**config.mk**
```make
export PLATFORM = ihp-sg13g2
export DESIGN_NAME = led_scanner_flat
export DESIGN_NICKNAME = d
export VERILOG_FILES = /design/src/rtl/led_pkg.sv /design/src/rtl/led_scanner_if.sv /design/src/rtl/led_scanner_frame_counter.sv /design/src/rtl/led_scanner.sv /design/src/flat_wrapper.sv
export SDC_FILE = /design/constraint.sdc
export NUM_CORES = 1
export LEC_CHECK = 0
export BUFFER_PORTS_ARGS = -buffer_cell sg13g2_buf_2
export CORE_MARGIN = 17
export CORE_UTILIZATION = 49
export CTS_CLUSTER_DIAMETER = 60
export DETAILED_ROUTE_END_ITERATION = 10
export PLACE_DENSITY = 0.78
export SKIP_CTS_REPAIR_TIMING = 1
export SYNTH_ARGS = -nofsm -noshare
export SYNTH_HDL_FRONTEND = slang
export SYNTH_SLANG_ARGS = --single-unit
```
**constraint.sdc**
```tcl
create_clock -name clk -period 1.5 [get_ports clk]
set_clock_uncertainty 0.15 [all_clocks]
set_input_delay 0.225 -clock clk [delete_from_list [all_inputs] [get_ports clk]]
set_output_delay 0.225 -clock clk [all_outputs]
set_load 0.02 [all_outputs]
```
**src/rtl/led_pkg.sv**
```systemverilog
// Shared constants and types for the HUB75 scan engine and the top-level pin packing.
package led_pkg;

    localparam int PANEL_W    = 64;
    localparam int HALF_ROWS  = 32;
    localparam int COL_PHASES = 4;

    typedef enum logic [1:0] {
        SHIFT = 2'd0,
        BLANK = 2'd1,
        LATCH = 2'd2
    } state_t;

    // Bit positions inside LED_PANEL[15:0] as packed by top
    localparam int LP_R0       = 0;
    localparam int LP_G0       = 1;
    localparam int LP_B0       = 2;
    localparam int LP_R1       = 3;
    localparam int LP_G1       = 4;
    localparam int LP_B1       = 5;
    localparam int LP_ADDR_LSB = 6;
    localparam int LP_SCLK     = 11;
    localparam int LP_LAT      = 12;
    localparam int LP_OE       = 13;

    // Row index queried for the bottom half: the top-half row with bit 5 set, no carry.
    function automatic logic [5:0] bottom_y(input logic [4:0] row);
        return {1'b1, row};
    endfunction

endpackage

```
**src/rtl/led_scanner_if.sv**
```systemverilog
// Painter query bus plus HUB75 panel pins driven by the scan engine.
interface led_scanner_if;
    logic [12:0] frame;
    logic [7:0]  subframe;
    logic [5:0]  x;
    logic [5:0]  y;
    logic [2:0]  rgb;
    logic        r0, g0, b0;
    logic        r1, g1, b1;
    logic [4:0]  addr;
    logic        sclk;
    logic        lat;
    logic        oe;

    modport master (
        output frame, subframe, x, y,
        input  rgb,
        output r0, g0, b0, r1, g1, b1, addr, sclk, lat, oe
    );

    modport slave (
        input  frame, subframe, x, y,
        output rgb,
        input  r0, g0, b0, r1, g1, b1, addr, sclk, lat, oe
    );
endinterface

```
**src/rtl/led_scanner_frame_counter.sv**
```systemverilog
// Subframe/frame counter advanced by one tick per completed panel scan.
module frame_counter #(
    parameter int SUBFRAMES = 256
) (
    input  logic        clk,
    input  logic        reset,
    input  logic        tick,
    output logic [7:0]  subframe,
    output logic [12:0] frame
);

    localparam logic [7:0] SUB_LAST = 8'(SUBFRAMES - 1);

    // Subframe wraps at SUBFRAMES-1 and carries into the free-running 13-bit frame count.
    always_ff @(posedge clk or posedge reset) begin
        if (reset) begin
            subframe <= 8'd0;
            frame    <= 13'd0;
        end else if (tick) begin
            if (subframe == SUB_LAST) begin
                subframe <= 8'd0;
                frame    <= frame + 13'd1;
            end else begin
                subframe <= subframe + 8'd1;
            end
        end
    end

endmodule

```
**src/rtl/led_scanner.sv**
```systemverilog
// HUB75 1/32-scan engine for a 64x64 panel: queries the painter, shifts two rows, blanks, latches.
module led_scanner
    import led_pkg::*;
#(
    parameter int SUBFRAMES = 256
) (
    input  logic          clk,
    input  logic          reset,
    led_scanner_if.master bus
);

    state_t      state_r;
    logic [5:0]  col_r;
    logic [1:0]  phase_r;
    logic [4:0]  row_r;
    logic        primed_r;
    logic [2:0]  top_r;
    logic [5:0]  x_r;
    logic [5:0]  y_r;
    logic [2:0]  data0_r;
    logic [2:0]  data1_r;
    logic [4:0]  addr_r;
    logic        sclk_r;
    logic        lat_r;
    logic        oe_r;
    logic        tick_s;
    logic [7:0]  subframe_s;
    logic [12:0] frame_s;

    // Counters step on the last row's latch so row 0 of the next scan sees the new values.
    assign tick_s = (state_r == LATCH) && (row_r == 5'(HALF_ROWS - 1));

    frame_counter #(.SUBFRAMES(SUBFRAMES)) u_frame_counter (
        .clk      (clk),
        .reset    (reset),
        .tick     (tick_s),
        .subframe (subframe_s),
        .frame    (frame_s)
    );

    // Scan sequencer: four phases per column, then one blank and one latch cycle per row.
    always_ff @(posedge clk or posedge reset) begin
        if (reset) begin
            state_r  <= SHIFT;
            col_r    <= 6'd0;
            phase_r  <= 2'd0;
            row_r    <= 5'd0;
            primed_r <= 1'b0;
            top_r    <= 3'd0;
            x_r      <= 6'd0;
            y_r      <= 6'd0;
            data0_r  <= 3'd0;
            data1_r  <= 3'd0;
            addr_r   <= 5'd0;
            sclk_r   <= 1'b0;
            lat_r    <= 1'b0;
            oe_r     <= 1'b1;
        end else begin
            case (state_r)
                SHIFT: begin
                    phase_r <= phase_r + 2'd1;
                    case (phase_r)
                        2'd0: begin
                            top_r <= bus.rgb;
                            y_r   <= bottom_y(row_r);
                        end
                        2'd1: begin
                            // Bottom colour goes straight to the pins; it is captured the same edge.
                            data0_r <= top_r;
                            data1_r <= bus.rgb;
                        end
                        2'd2: begin
                            sclk_r <= 1'b1;
                        end
                        default: begin
                            sclk_r <= 1'b0;
                            if (col_r == 6'(PANEL_W - 1)) begin
                                state_r <= BLANK;
                                oe_r    <= 1'b1;
                            end else begin
                                col_r <= col_r + 6'd1;
                                x_r   <= col_r + 6'd1;
                                y_r   <= {1'b0, row_r};
                            end
                        end
                    endcase
                end
                BLANK: begin
                    state_r  <= LATCH;
                    lat_r    <= 1'b1;
                    addr_r   <= row_r;
                    primed_r <= 1'b1;
                end
                LATCH: begin
                    state_r <= SHIFT;
                    lat_r   <= 1'b0;
                    oe_r    <= ~primed_r;
                    row_r   <= row_r + 5'd1;
                    col_r   <= 6'd0;
                    phase_r <= 2'd0;
                    x_r     <= 6'd0;
                    y_r     <= {1'b0, row_r + 5'd1};
                end
                default: begin
                    state_r <= SHIFT;
                    sclk_r  <= 1'b0;
                    lat_r   <= 1'b0;
                    oe_r    <= 1'b1;
                end
            endcase
        end
    end

    assign bus.frame    = frame_s;
    assign bus.subframe = subframe_s;
    assign bus.x        = x_r;
    assign bus.y        = y_r;
    assign bus.r0       = data0_r[2];
    assign bus.g0       = data0_r[1];
    assign bus.b0       = data0_r[0];
    assign bus.r1       = data1_r[2];
    assign bus.g1       = data1_r[1];
    assign bus.b1       = data1_r[0];
    assign bus.addr     = addr_r;
    assign bus.sclk     = sclk_r;
    assign bus.lat      = lat_r;
    assign bus.oe       = oe_r;

endmodule

```
**src/flat_wrapper.sv**
```systemverilog
// flat-port wrapper written by rule: the top's interface ports become plain ports
module led_scanner_flat import led_pkg::*;
#(
    parameter int SUBFRAMES = 256
)
  (clk, reset, bus_frame, bus_subframe, bus_x, bus_y, bus_rgb, bus_r0, bus_g0, bus_b0, bus_r1, bus_g1, bus_b1, bus_addr, bus_sclk, bus_lat, bus_oe);
  led_scanner_if bus_i ();
  input  logic clk;
  input  logic reset;
  output wire logic [$bits(bus_i.frame)-1:0] bus_frame;
  output wire logic [$bits(bus_i.subframe)-1:0] bus_subframe;
  output wire logic [$bits(bus_i.x)-1:0] bus_x;
  output wire logic [$bits(bus_i.y)-1:0] bus_y;
  input wire logic [$bits(bus_i.rgb)-1:0] bus_rgb;
  output wire logic [$bits(bus_i.r0)-1:0] bus_r0;
  output wire logic [$bits(bus_i.g0)-1:0] bus_g0;
  output wire logic [$bits(bus_i.b0)-1:0] bus_b0;
  output wire logic [$bits(bus_i.r1)-1:0] bus_r1;
  output wire logic [$bits(bus_i.g1)-1:0] bus_g1;
  output wire logic [$bits(bus_i.b1)-1:0] bus_b1;
  output wire logic [$bits(bus_i.addr)-1:0] bus_addr;
  output wire logic [$bits(bus_i.sclk)-1:0] bus_sclk;
  output wire logic [$bits(bus_i.lat)-1:0] bus_lat;
  output wire logic [$bits(bus_i.oe)-1:0] bus_oe;
  assign bus_frame = bus_i.frame;
  assign bus_subframe = bus_i.subframe;
  assign bus_x = bus_i.x;
  assign bus_y = bus_i.y;
  assign bus_i.rgb = bus_rgb;
  assign bus_r0 = bus_i.r0;
  assign bus_g0 = bus_i.g0;
  assign bus_b0 = bus_i.b0;
  assign bus_r1 = bus_i.r1;
  assign bus_g1 = bus_i.g1;
  assign bus_b1 = bus_i.b1;
  assign bus_addr = bus_i.addr;
  assign bus_sclk = bus_i.sclk;
  assign bus_lat = bus_i.lat;
  assign bus_oe = bus_i.oe;
  led_scanner #(.SUBFRAMES(SUBFRAMES)) u_core (.clk(clk), .reset(reset), .bus(bus_i));
endmodule
```
==> impl_metrics.toml, run 1 <==
[power]
combPwrFrac_pct = 1.7
power_frac_clock_pct = 36.0
netSwitchingFraction_pct = 13.7
pwr_density_cell_nw_per_um2 = 598
p_switching_mw = 0.473
ir_drop_mv = 5.41
p_int_mw = 2.99
leakagePower_nw = 254
p_seq_share_pct = 62.3

[detailed_routing]
vias = 1804
ant_nets = 0
drtIter0Drc = 144
viasPerCell = 5.78
wl_mm = 7.77
wl_metal4_um = 155
post_drt_wl_per_cell_um = 24.9
routedLengthmetal2_mm = 4.53
wl_metal3_mm = 3.07
drt_pass1_iterations = 4
drc_errors = 0

[clocking]
cts.sinks = 60
cts_root_buf = "buf_4"
clk_pin_slew_ns = 0.03
htree_levels = 4
cts_tree = "built"
cts_buffers = 17
clock_path_buffers = 2
clk_latency_ns = 0.33

[worst_setup_path]
arrival_ns = 1.46
crit_path_max_incr_delay_ns = 0.23
path_class = "register to register"
cpMaxStageDelayCell = "dfrbpq_1"
crit_path_end_kind = "register"
cp-start-kind = "register"
critPathBufInv = 0
crit_fanout = 7
cp-endpoint = "u_core.u_frame_counter.frame[11]"
startpoint = "u_core.row_r[2]"
worstPathCellList = "nand4_1 > nor4_2 > and2_2 > nand4_1 > xnor2_1"
path_depth = 5
critical-path-top-delay-family = "simple AND/OR/NAND/NOR gates"
cp_common_cell = "nand4_1"
worstPathRequired_ns = 1.56
r2r_start = "u_core.row_r[2]"
r2r_slack_ns = 0.1
rr_worst_depth = 5
timing.rr.end = "u_core.u_frame_counter.frame[11]"

[global_route]
gr-total-overflow = 0
grt_usage_pct = 6.45
antenna_found_initial = 0
grt_pass1_wl_mm = 12.3
grt_pass1_vias = 1872
grt_max_degree = 17

[status]
status = "complete, but fails checks"
violations = "max-fanout violations"

[yosys]
synth_area_leader_cell = "dfrbpq_1"
synthCells = 216
synth_area_leaders = "dfrbpq_1 62%, mux2_1 7.3%, xnor2_1 5.6%"
syn_area_um2 = 4700
synthTopCellsByCount = "60 x dfrbpq_1, 19 x mux2_1, 18 x xnor2_1"
yosysMostFrequentCell = "dfrbpq_1"
synth_nets = 221
seq_area_frac_synth_pct = 62.5
ys_ff_latch = 60
yosysTopAreaCellShare_pct = 62.5
synth_flop_cell = "dfrbpq_1"
synth_cell_types = 27
syn_area_per_cell_um2 = 21.8
synth_warnings = 1

[final_layout]
antennaDiodeCount = 0
nets = 315
fin_util_pct = 62.8
drive_above_1_share_pct = 24.7
area_delta_synth_final_pct = 23.0
nFillCells = 448

[die]
num_io_pins = 52
die_y_um = 132
core_area_um2 = 9210
die_x_um = 132
fp-row-count = 25
initial_core_util_pct = 51.1
dieArea_um2 = 17400
num_tap_cells = 0

[placed_design]
hpwlAfterDp_mm = 5.74
io_buffer_count = 51
routabilityCongestion = 0.463

[timing]
fin_crit_sh_pct = 93.5
fanout_violations = 1
period_needed_ns = 1.40
fmax_mhz = 713
rsz0062_at_grt = "false"
hold_viol = 0
setup_tns_ns = 0
tightest_slew_ns = 0.332
setup_viol = 0
slew_viol_final = 0
slew_headroom_pct = 86.8
holdWs_ns = 0.135

[min_path]
hold_start = "u_core.u_frame_counter.frame[12]"
worstHoldPathType = "register to register"

[flow_run]
cap_violations = 0
==> logic make-up (layout without fill, tap and decap cells) <==
group | Yosys count | in the layout | synth area share, %
xor+xnor | 26 | 26 | 8.02
compound gates | 17 | 17 | 3.62
mux | 19 | 19 | 7.33
flops | 60 | 60 | 62.5
buf+inv | 18 | 114 | 3.05
simple gates | 76 | 76 | 15.5
==> per-stage QoR <==
| stage | instances | total power, mW | setup WS (ns) | cell area, um^2 |
|---|---|---|---|---|
| after floorplan | 216 | 2.20 | 0.220 | 4710 |
| after global placement | 284 | 2.23 | 0.145 | 5280 |
| after detailed placement | 284 | 2.23 | 0.0951 | 5280 |
| after CTS | 305 | 3.47 | 0.0339 | 5700 |
| after global routing | 312 | 3.55 | 0.00178 | 5790 |
| final | 312 | 3.46 | 0.0968 | 5790 |
==> flip-flops by register name, summed over array words and instances (netlist names) <==
name / count
u_core.bus.addr: 5
u_core.row_r: 5
u_core.bus.lat: 1
u_core.data0_r: 3
u_core.top_r: 3
u_core.col_r: 6
u_core.bus.sclk: 1
u_core.data1_r: 3
u_core.phase_r: 2
u_core.u_frame_counter.subframe: 8
u_core.primed_r: 1
u_core.u_frame_counter.frame: 13
u_core.bus.y: 6
u_core.state_r: 2
u_core.bus.oe: 1
==> area by class of cell <==
class                      instances  area (um^2)  area share, %
clock inverter                     4         21.8          0.376
sequential                        60         2940           50.8
inverter                          11         61.7           1.07
clock buffer                      17          392           6.77
timing repair buffer              82          748           12.9
multi-input combinational        138         1620           28.1
==> power by group through the flow <==
stage | Combinational (mW) | Sequential [mW] | Clock (mW)
6_report | 0.0571 | 2.16 | 1.25
5_1_grt | 0.0616 | 2.16 | 1.33
4_1_cts | 0.0520 | 2.16 | 1.26
3_5_place_dp | 0.0518 | 2.18 | 0
3_3_place_gp | 0.0503 | 2.18 | 0
2_1_floorplan | 0.0208 | 2.18 | 0
==> how the worst min path moves through the flow <==
stage / endpoint / slack (ns) / depth (start not counted)
2_1_floorplan: u_core.primed_r / 0.11 / 1
3_3_place_gp: u_core.u_frame_counter.frame[12] / 0.12 / 1
4_1_cts: u_core.data1_r[1] / -0.06 / 2
6_report: u_core.u_frame_counter.frame[12] / 0.14 / 1
3_5_place_dp: u_core.u_frame_counter.frame[12] / 0.12 / 1
5_1_grt: u_core.primed_r / 0.15 / 1
==> worst reg2reg max path: cells and delay by family, from the launching register on <==
kind | cells | stage delay [ns]
and+or+nand+nor | 4 | 0.78
DFF | 1 | 0.23
xor gates and xnor gates | 1 | 0.13
==> per-layer routing <==
| metal | share of wire [%] | vias to the layer above | track usage [%] |
|---|---|---|---|
| Metal1 | - | 981 | - |
| Metal3 | 40 | 35 | 8.69 |
| Metal4 | 2.0 | 0 | 0 |
| Metal2 | 58 | 788 | 18.4 |
| Metal5 | 0 | - | 0 |
==> cell usage in the layout (no fill, tap or decap) <==
| cell | count |
|---|---|
| a21o_1 | 2 |
| a21oi_1 | 10 |
| a21oi_2 | 1 |
| a22oi_1 | 2 |
| and2_1 | 2 |
| and2_2 | 1 |
| and3_1 | 4 |
| and4_1 | 4 |
| buf_1 | 25 |
| buf_2 | 51 |
| buf_4 | 2 |
| buf_8 | 17 |
| dfrbpq_1 | 60 |
| dlygate4sd3_1 | 4 |
| inv_1 | 14 |
| inv_2 | 1 |
| mux2_1 | 19 |
| nand2_1 | 15 |
| nand2b_1 | 4 |
| nand2b_2 | 1 |
| nand3_1 | 10 |
| nand3b_1 | 1 |
| nand4_1 | 11 |
| nor2_1 | 15 |
| nor2b_2 | 1 |
| nor3_1 | 2 |
| nor3_2 | 1 |
| nor4_1 | 3 |
| nor4_2 | 1 |
| o21ai_1 | 2 |
| xnor2_1 | 18 |
| xor2_1 | 8 |
(Power assumes the default switching activity.)
==> run 2: changes to the inputs <==
--- a/config.mk
+++ b/config.mk
@@ -11,6 +11,7 @@
 export CTS_CLUSTER_DIAMETER = 60
 export DETAILED_ROUTE_END_ITERATION = 10
 export PLACE_DENSITY = 0.78
+export REMOVE_ABC_BUFFERS = 1
 export SKIP_CTS_REPAIR_TIMING = 1
 export SYNTH_ARGS = -nofsm -noshare
 export SYNTH_HDL_FRONTEND = slang
==> run 2 against run 1 <==
Compared with the run above:
- the run still ends with max-fanout violations unresolved
- final cell count is 1.3% lower
- die area stayed put
- critical path depth is 1 higher
- via count stayed put
- critical endpoint is now u_core.u_frame_counter.frame[2]
- largest power group unchanged
==> impl_metrics.toml, run 2 (same netlist as run 1, synthesis figures left out) <==
[detailed_routing]
drtIter0Drc = 127
wl_metal4_um = 41
wl_metal3_mm = 3.16
viasPerCell = 5.86
drt_pass1_iterations = 4
routedLengthmetal2_mm = 4.32
vias = 1804
ant_nets = 0
post_drt_wl_per_cell_um = 24.4
wl_mm = 7.52
drc_errors = 0

[placed_design]
hpwlAfterDp_mm = 5.81
routabilityCongestion = 0.456
placed_cells = 283
io_buffer_count = 51

[global_route]
grt_max_degree = 17
grt_pass1_vias = 1855
grt_usage_pct = 6.29
grt_pass1_wl_mm = 11.9
gr-total-overflow = 0
antenna_found_initial = 0

[worst_setup_path]
cp-start-kind = "register"
arrival_ns = 1.47
path_class = "register to register"
crit_path_end_kind = "register"
worstPathRequired_ns = 1.55
crit_fanout = 8

[final_layout]
largest_register = "u_core.u_frame_counter.frame"
nets = 311
antennaDiodeCount = 0
drive_above_1_share_pct = 25.6
final_cell_mix = "60 x dfrbpq_1, 56 x buf_2, 19 x mux2_1"
stdcell_count = 308
nFillCells = 442
layout_commonest_cell = "dfrbpq_1"
largest_reg_flops = 13
area_delta_synth_final_pct = 21.9
reg_top3 = "u_core.u_frame_counter.frame (13), u_core.u_frame_counter.subframe (8)"

[clocking]
cts.sinks = 60
cts_root_buf = "buf_4"
clock_path_buffers = 2
cts_tree = "built"
clk_latency_ns = 0.33
clk_pin_slew_ns = 0.03
cts_buffers = 17
htree_levels = 4

[power]
pwr_density_cell_nw_per_um2 = 602
leakagePower_nw = 257
ir_drop_mv = 5.77

[timing]
slew_headroom_pct = 86.4
setup_viol = 0
slew_viol_final = 0
setup_tns_ns = 0
fanout_violations = 1
period_needed_ns = 1.42
holdWs_ns = 0.0821
fmax_mhz = 706
tightest_slew_ns = 0.341
rsz0062_at_grt = "false"
fin_crit_sh_pct = 94.4
hold_viol = 0

[die]
die_y_um = 132
fp-row-count = 25
num_io_pins = 52
initial_core_util_pct = 51.1
dieArea_um2 = 17400
num_tap_cells = 0
core_area_um2 = 9210
die_x_um = 132

[flow_run]
cap_violations = 0

[status]
status = "complete, but fails checks"
violations = "max-fanout violations"

[min_path]
worstHoldPathType = "primary input to async pin"
run 2: routing by layer:
| metal | up-vias | global-route usage [%] | part of all wire (%) |
|---|---|---|---|
| Metal1 | 978 | - | - |
| Metal2 | 810 | 17.0 | 57 |
| Metal3 | 16 | 9.14 | 42 |
| Metal4 | 0 | 0 | 0.55 |
| Metal5 | - | 0 | 0 |
run 2: power breakdown:
part,internal (mW),switching (mW)
combinational,0.0212,0.0317
sequential,2.15,0.00386
clock,0.809,0.434
total,2.98,0.469
run 2: final timing paths:
check                      slack (ns)                               end                             start  depth (start not counted)
max in group asynchronous        0.73                   u_core.bus.y[5]                             reset                          4
setup reg to reg                 0.08   u_core.u_frame_counter.frame[2]                 u_core.state_r[1]                          6
min in group clk                 0.13  u_core.u_frame_counter.frame[12]  u_core.u_frame_counter.frame[12]                          1
setup / recovery                 0.08   u_core.u_frame_counter.frame[2]                 u_core.state_r[1]                          6
hold reg to reg                  0.13  u_core.u_frame_counter.frame[12]  u_core.u_frame_counter.frame[12]                          1
hold / removal                   0.08                u_core.bus.addr[2]                             reset                          2
run 2: worst max-delay path, stage by stage (launching register included):
cell	delay, ns
dfrbpq_1	0.27
nor2b_2	0.17
nand4_1	0.13
buf_4	0.11
nor3_2	0.15
nand3_1	0.17
xnor2_1	0.14
run 2: area by class of cell:
type,instances,area [um^2],share of cell area [%]
Sequential cell,60,2940,51.2
Multi-Input combinational cell,138,1620,28.3
Timing Repair Buffer,78,702,12.2
Clock buffer,17,392,6.83
Inverter,11,59.9,1.04
Clock inverter,4,21.8,0.380
run 2: per-stage QoR:
step                cell area (um^2)  utilization (%)  setup slack (ns)  power, mW
floorplan                       4620                -            -0.135       2.20
global placement                5260             57.1             0.184       2.22
detailed placement              5260             57.1             0.138       2.22
CTS                             5670             61.6            0.0478       3.47
global route                    5740             62.3            0.0159       3.55
finish                          5740             62.3            0.0835       3.45
==> run 3: changes to the inputs <==
--- a/config.mk
+++ b/config.mk
@@ -6,12 +6,15 @@
 export NUM_CORES = 1
 export LEC_CHECK = 0
 export BUFFER_PORTS_ARGS = -buffer_cell sg13g2_buf_2
+export CAP_MARGIN = 20
 export CORE_MARGIN = 17
-export CORE_UTILIZATION = 49
+export CORE_UTILIZATION = 51
+export CTS_BUF_LIST = sg13g2_buf_4 sg13g2_buf_8
 export CTS_CLUSTER_DIAMETER = 60
 export DETAILED_ROUTE_END_ITERATION = 10
-export PLACE_DENSITY = 0.78
+export PLACE_DENSITY = 0.8
 export REMOVE_ABC_BUFFERS = 1
+export SETUP_SLACK_MARGIN = 0.15
 export SKIP_CTS_REPAIR_TIMING = 1
 export SYNTH_ARGS = -nofsm -noshare
 export SYNTH_HDL_FRONTEND = slang
==> run 3 against run 2 <==
Compared with the run above:
- the run still ends with max-fanout violations unresolved
- critical path depth down 1
- sequential power about the same
- sequential share of layout area fell by 0.36 points
- clock power about the same
- hold slack gained 0.040 ns
- total power is essentially flat
- first-iteration DRC count decreased by 20%
- global-route usage is 0.30 points higher
- register-to-register slack improved by 0.08 ns
- via count rose by 3.1%
- die area down 2.9%
==> impl_metrics.toml, run 3 (same netlist as run 1, synthesis figures left out) <==
[worst_setup_path]
path_class = "register to register"
crit_fanout = 8
crit_path_end_kind = "register"
cpMaxStageDelayCell = "nor4_2"
path_depth = 5
crit_path_max_incr_delay_ns = 0.25
critical-path-top-delay-family = "simple AND/OR/NAND/NOR gates"
critPathBufInv = 0
rr_worst_depth = 5
cp-start-kind = "register"
cp_common_cell = "nand4_1"
worstPathRequired_ns = 1.56
arrival_ns = 1.39
worstPathCellList = "nand4_1 > nor4_2 > and2_2 > nand4_1 > xnor2_1"

[status]
violations = "max-fanout violations"
status = "complete, but fails checks"

[clocking]
cts_buffers = 17
cts_root_buf = "buf_4"
htree_levels = 4
cts_tree = "built"
clk_pin_slew_ns = 0.03
cts.sinks = 60
clock_path_buffers = 2
clk_latency_ns = 0.32

[timing]
holdWs_ns = 0.122
fanout_violations = 1
setup_tns_ns = 0
setup_viol = 0
rsz0062_at_grt = "true"
fin_crit_sh_pct = 88.8
period_needed_ns = 1.33
hold_viol = 0
slew_headroom_pct = 85.4
tightest_slew_ns = 0.365
slew_viol_final = 0
fmax_mhz = 750

[detailed_routing]
drtIter0Drc = 101
drt_pass1_iterations = 4
drc_errors = 0
ant_nets = 0
post_drt_wl_per_cell_um = 25.2
vias = 1860
viasPerCell = 5.92
wl_mm = 7.90

[final_layout]
drive_above_1_share_pct = 25.5
design_area_um2 = 5780
final_cell_mix = "58 x dfrbpq_1, 53 x buf_2, 27 x buf_1"
largest_reg_flops = 13
largest_register = "u_core.u_frame_counter.frame"
layout_commonest_cell = "dfrbpq_1"
antennaDiodeCount = 0
reg_top3 = "u_core.u_frame_counter.frame (13), u_core.u_frame_counter.subframe (8)"
stdcell_count = 314
area_delta_synth_final_pct = 22.9
nets = 317

[placed_design]
hpwlAfterDp_mm = 5.81
routabilityCongestion = 0.502
placed_area_um2 = 5230
placed_cells = 280
io_buffer_count = 51

[power]
ir_drop_mv = 5.66
pwr_density_cell_nw_per_um2 = 597
leakagePower_nw = 223

[die]
die_x_um = 130
initial_core_util_pct = 54.3
core_area_um2 = 8670
fp-row-count = 24
dieArea_um2 = 16900
die_y_um = 130
num_tap_cells = 0
num_io_pins = 52

[global_route]
grt_pass1_wl_mm = 12.3
grt_max_degree = 17
grt_pass1_vias = 1833
antenna_found_initial = 0
grt_usage_pct = 6.59
gr-total-overflow = 0

[min_path]
whs_path_depth = 1
worstHoldPathType = "register to register"

[flow_run]
cap_violations = 0
[run 3: changes by cell type in the layout (fill, tap and decap cells not counted), sizes merged]
cell / previous run / this run
buf: 92 / 98
[run 3: layer usage]
| layer | vias up | track usage, % | routed length (um) |
|---|---|---|---|
| Metal2 | 823 | 17.3 | 4470 |
| Metal5 | - | 0 | 12 |
| Metal3 | 45 | 9.87 | 3230 |
| Metal1 | 988 | - | - |
| Metal4 | 4 | 0.110 | 187 |
[run 3: path summary, 6_finish.rpt]
| kind | from | endpoint | slack (ns) |
|---|---|---|---|
| min in group asynchronous | reset | u_core.top_r[2] | 0.18 |
| min | u_core.u_frame_counter.frame[12] | u_core.u_frame_counter.frame[12] | 0.12 |
| max in group asynchronous | reset | u_core.u_frame_counter.subframe[3] | 0.71 |
| min reg2reg | u_core.u_frame_counter.frame[12] | u_core.u_frame_counter.frame[12] | 0.12 |
| max reg2reg | u_core.row_r[3] | u_core.u_frame_counter.frame[6] | 0.17 |
| max | u_core.row_r[3] | u_core.u_frame_counter.frame[6] | 0.17 |
[run 3: per-stage QoR]
step | setup slack (ns) | utilization [%] | total power [mW]
global placement | 0.137 | 60.4 | 2.22
floorplan | -0.135 | - | 2.20
finish | 0.167 | 66.8 | 3.45
detailed placement | 0.0804 | 60.4 | 2.22
CTS | 0.0635 | 65.2 | 3.47
global route | 0.0854 | 66.8 | 3.55
[run 3: cell type report]
| class | count | area [um^2] |
|---|---|---|
| clock buffer | 17 | 392 |
| clock inverter | 4 | 21.8 |
| fill | 385 | 2880 |
| inverter | 11 | 59.9 |
| multi-input combinational | 138 | 1630 |
| sequential | 60 | 2940 |
| timing repair buffer | 84 | 740 |
[run 3: where the power goes]
group | internal (mW) | switching (mW)
clock network | 0.808 | 0.435
logic | 0.0202 | 0.0314
registers | 2.15 | 0.00383
total | 2.98 | 0.470
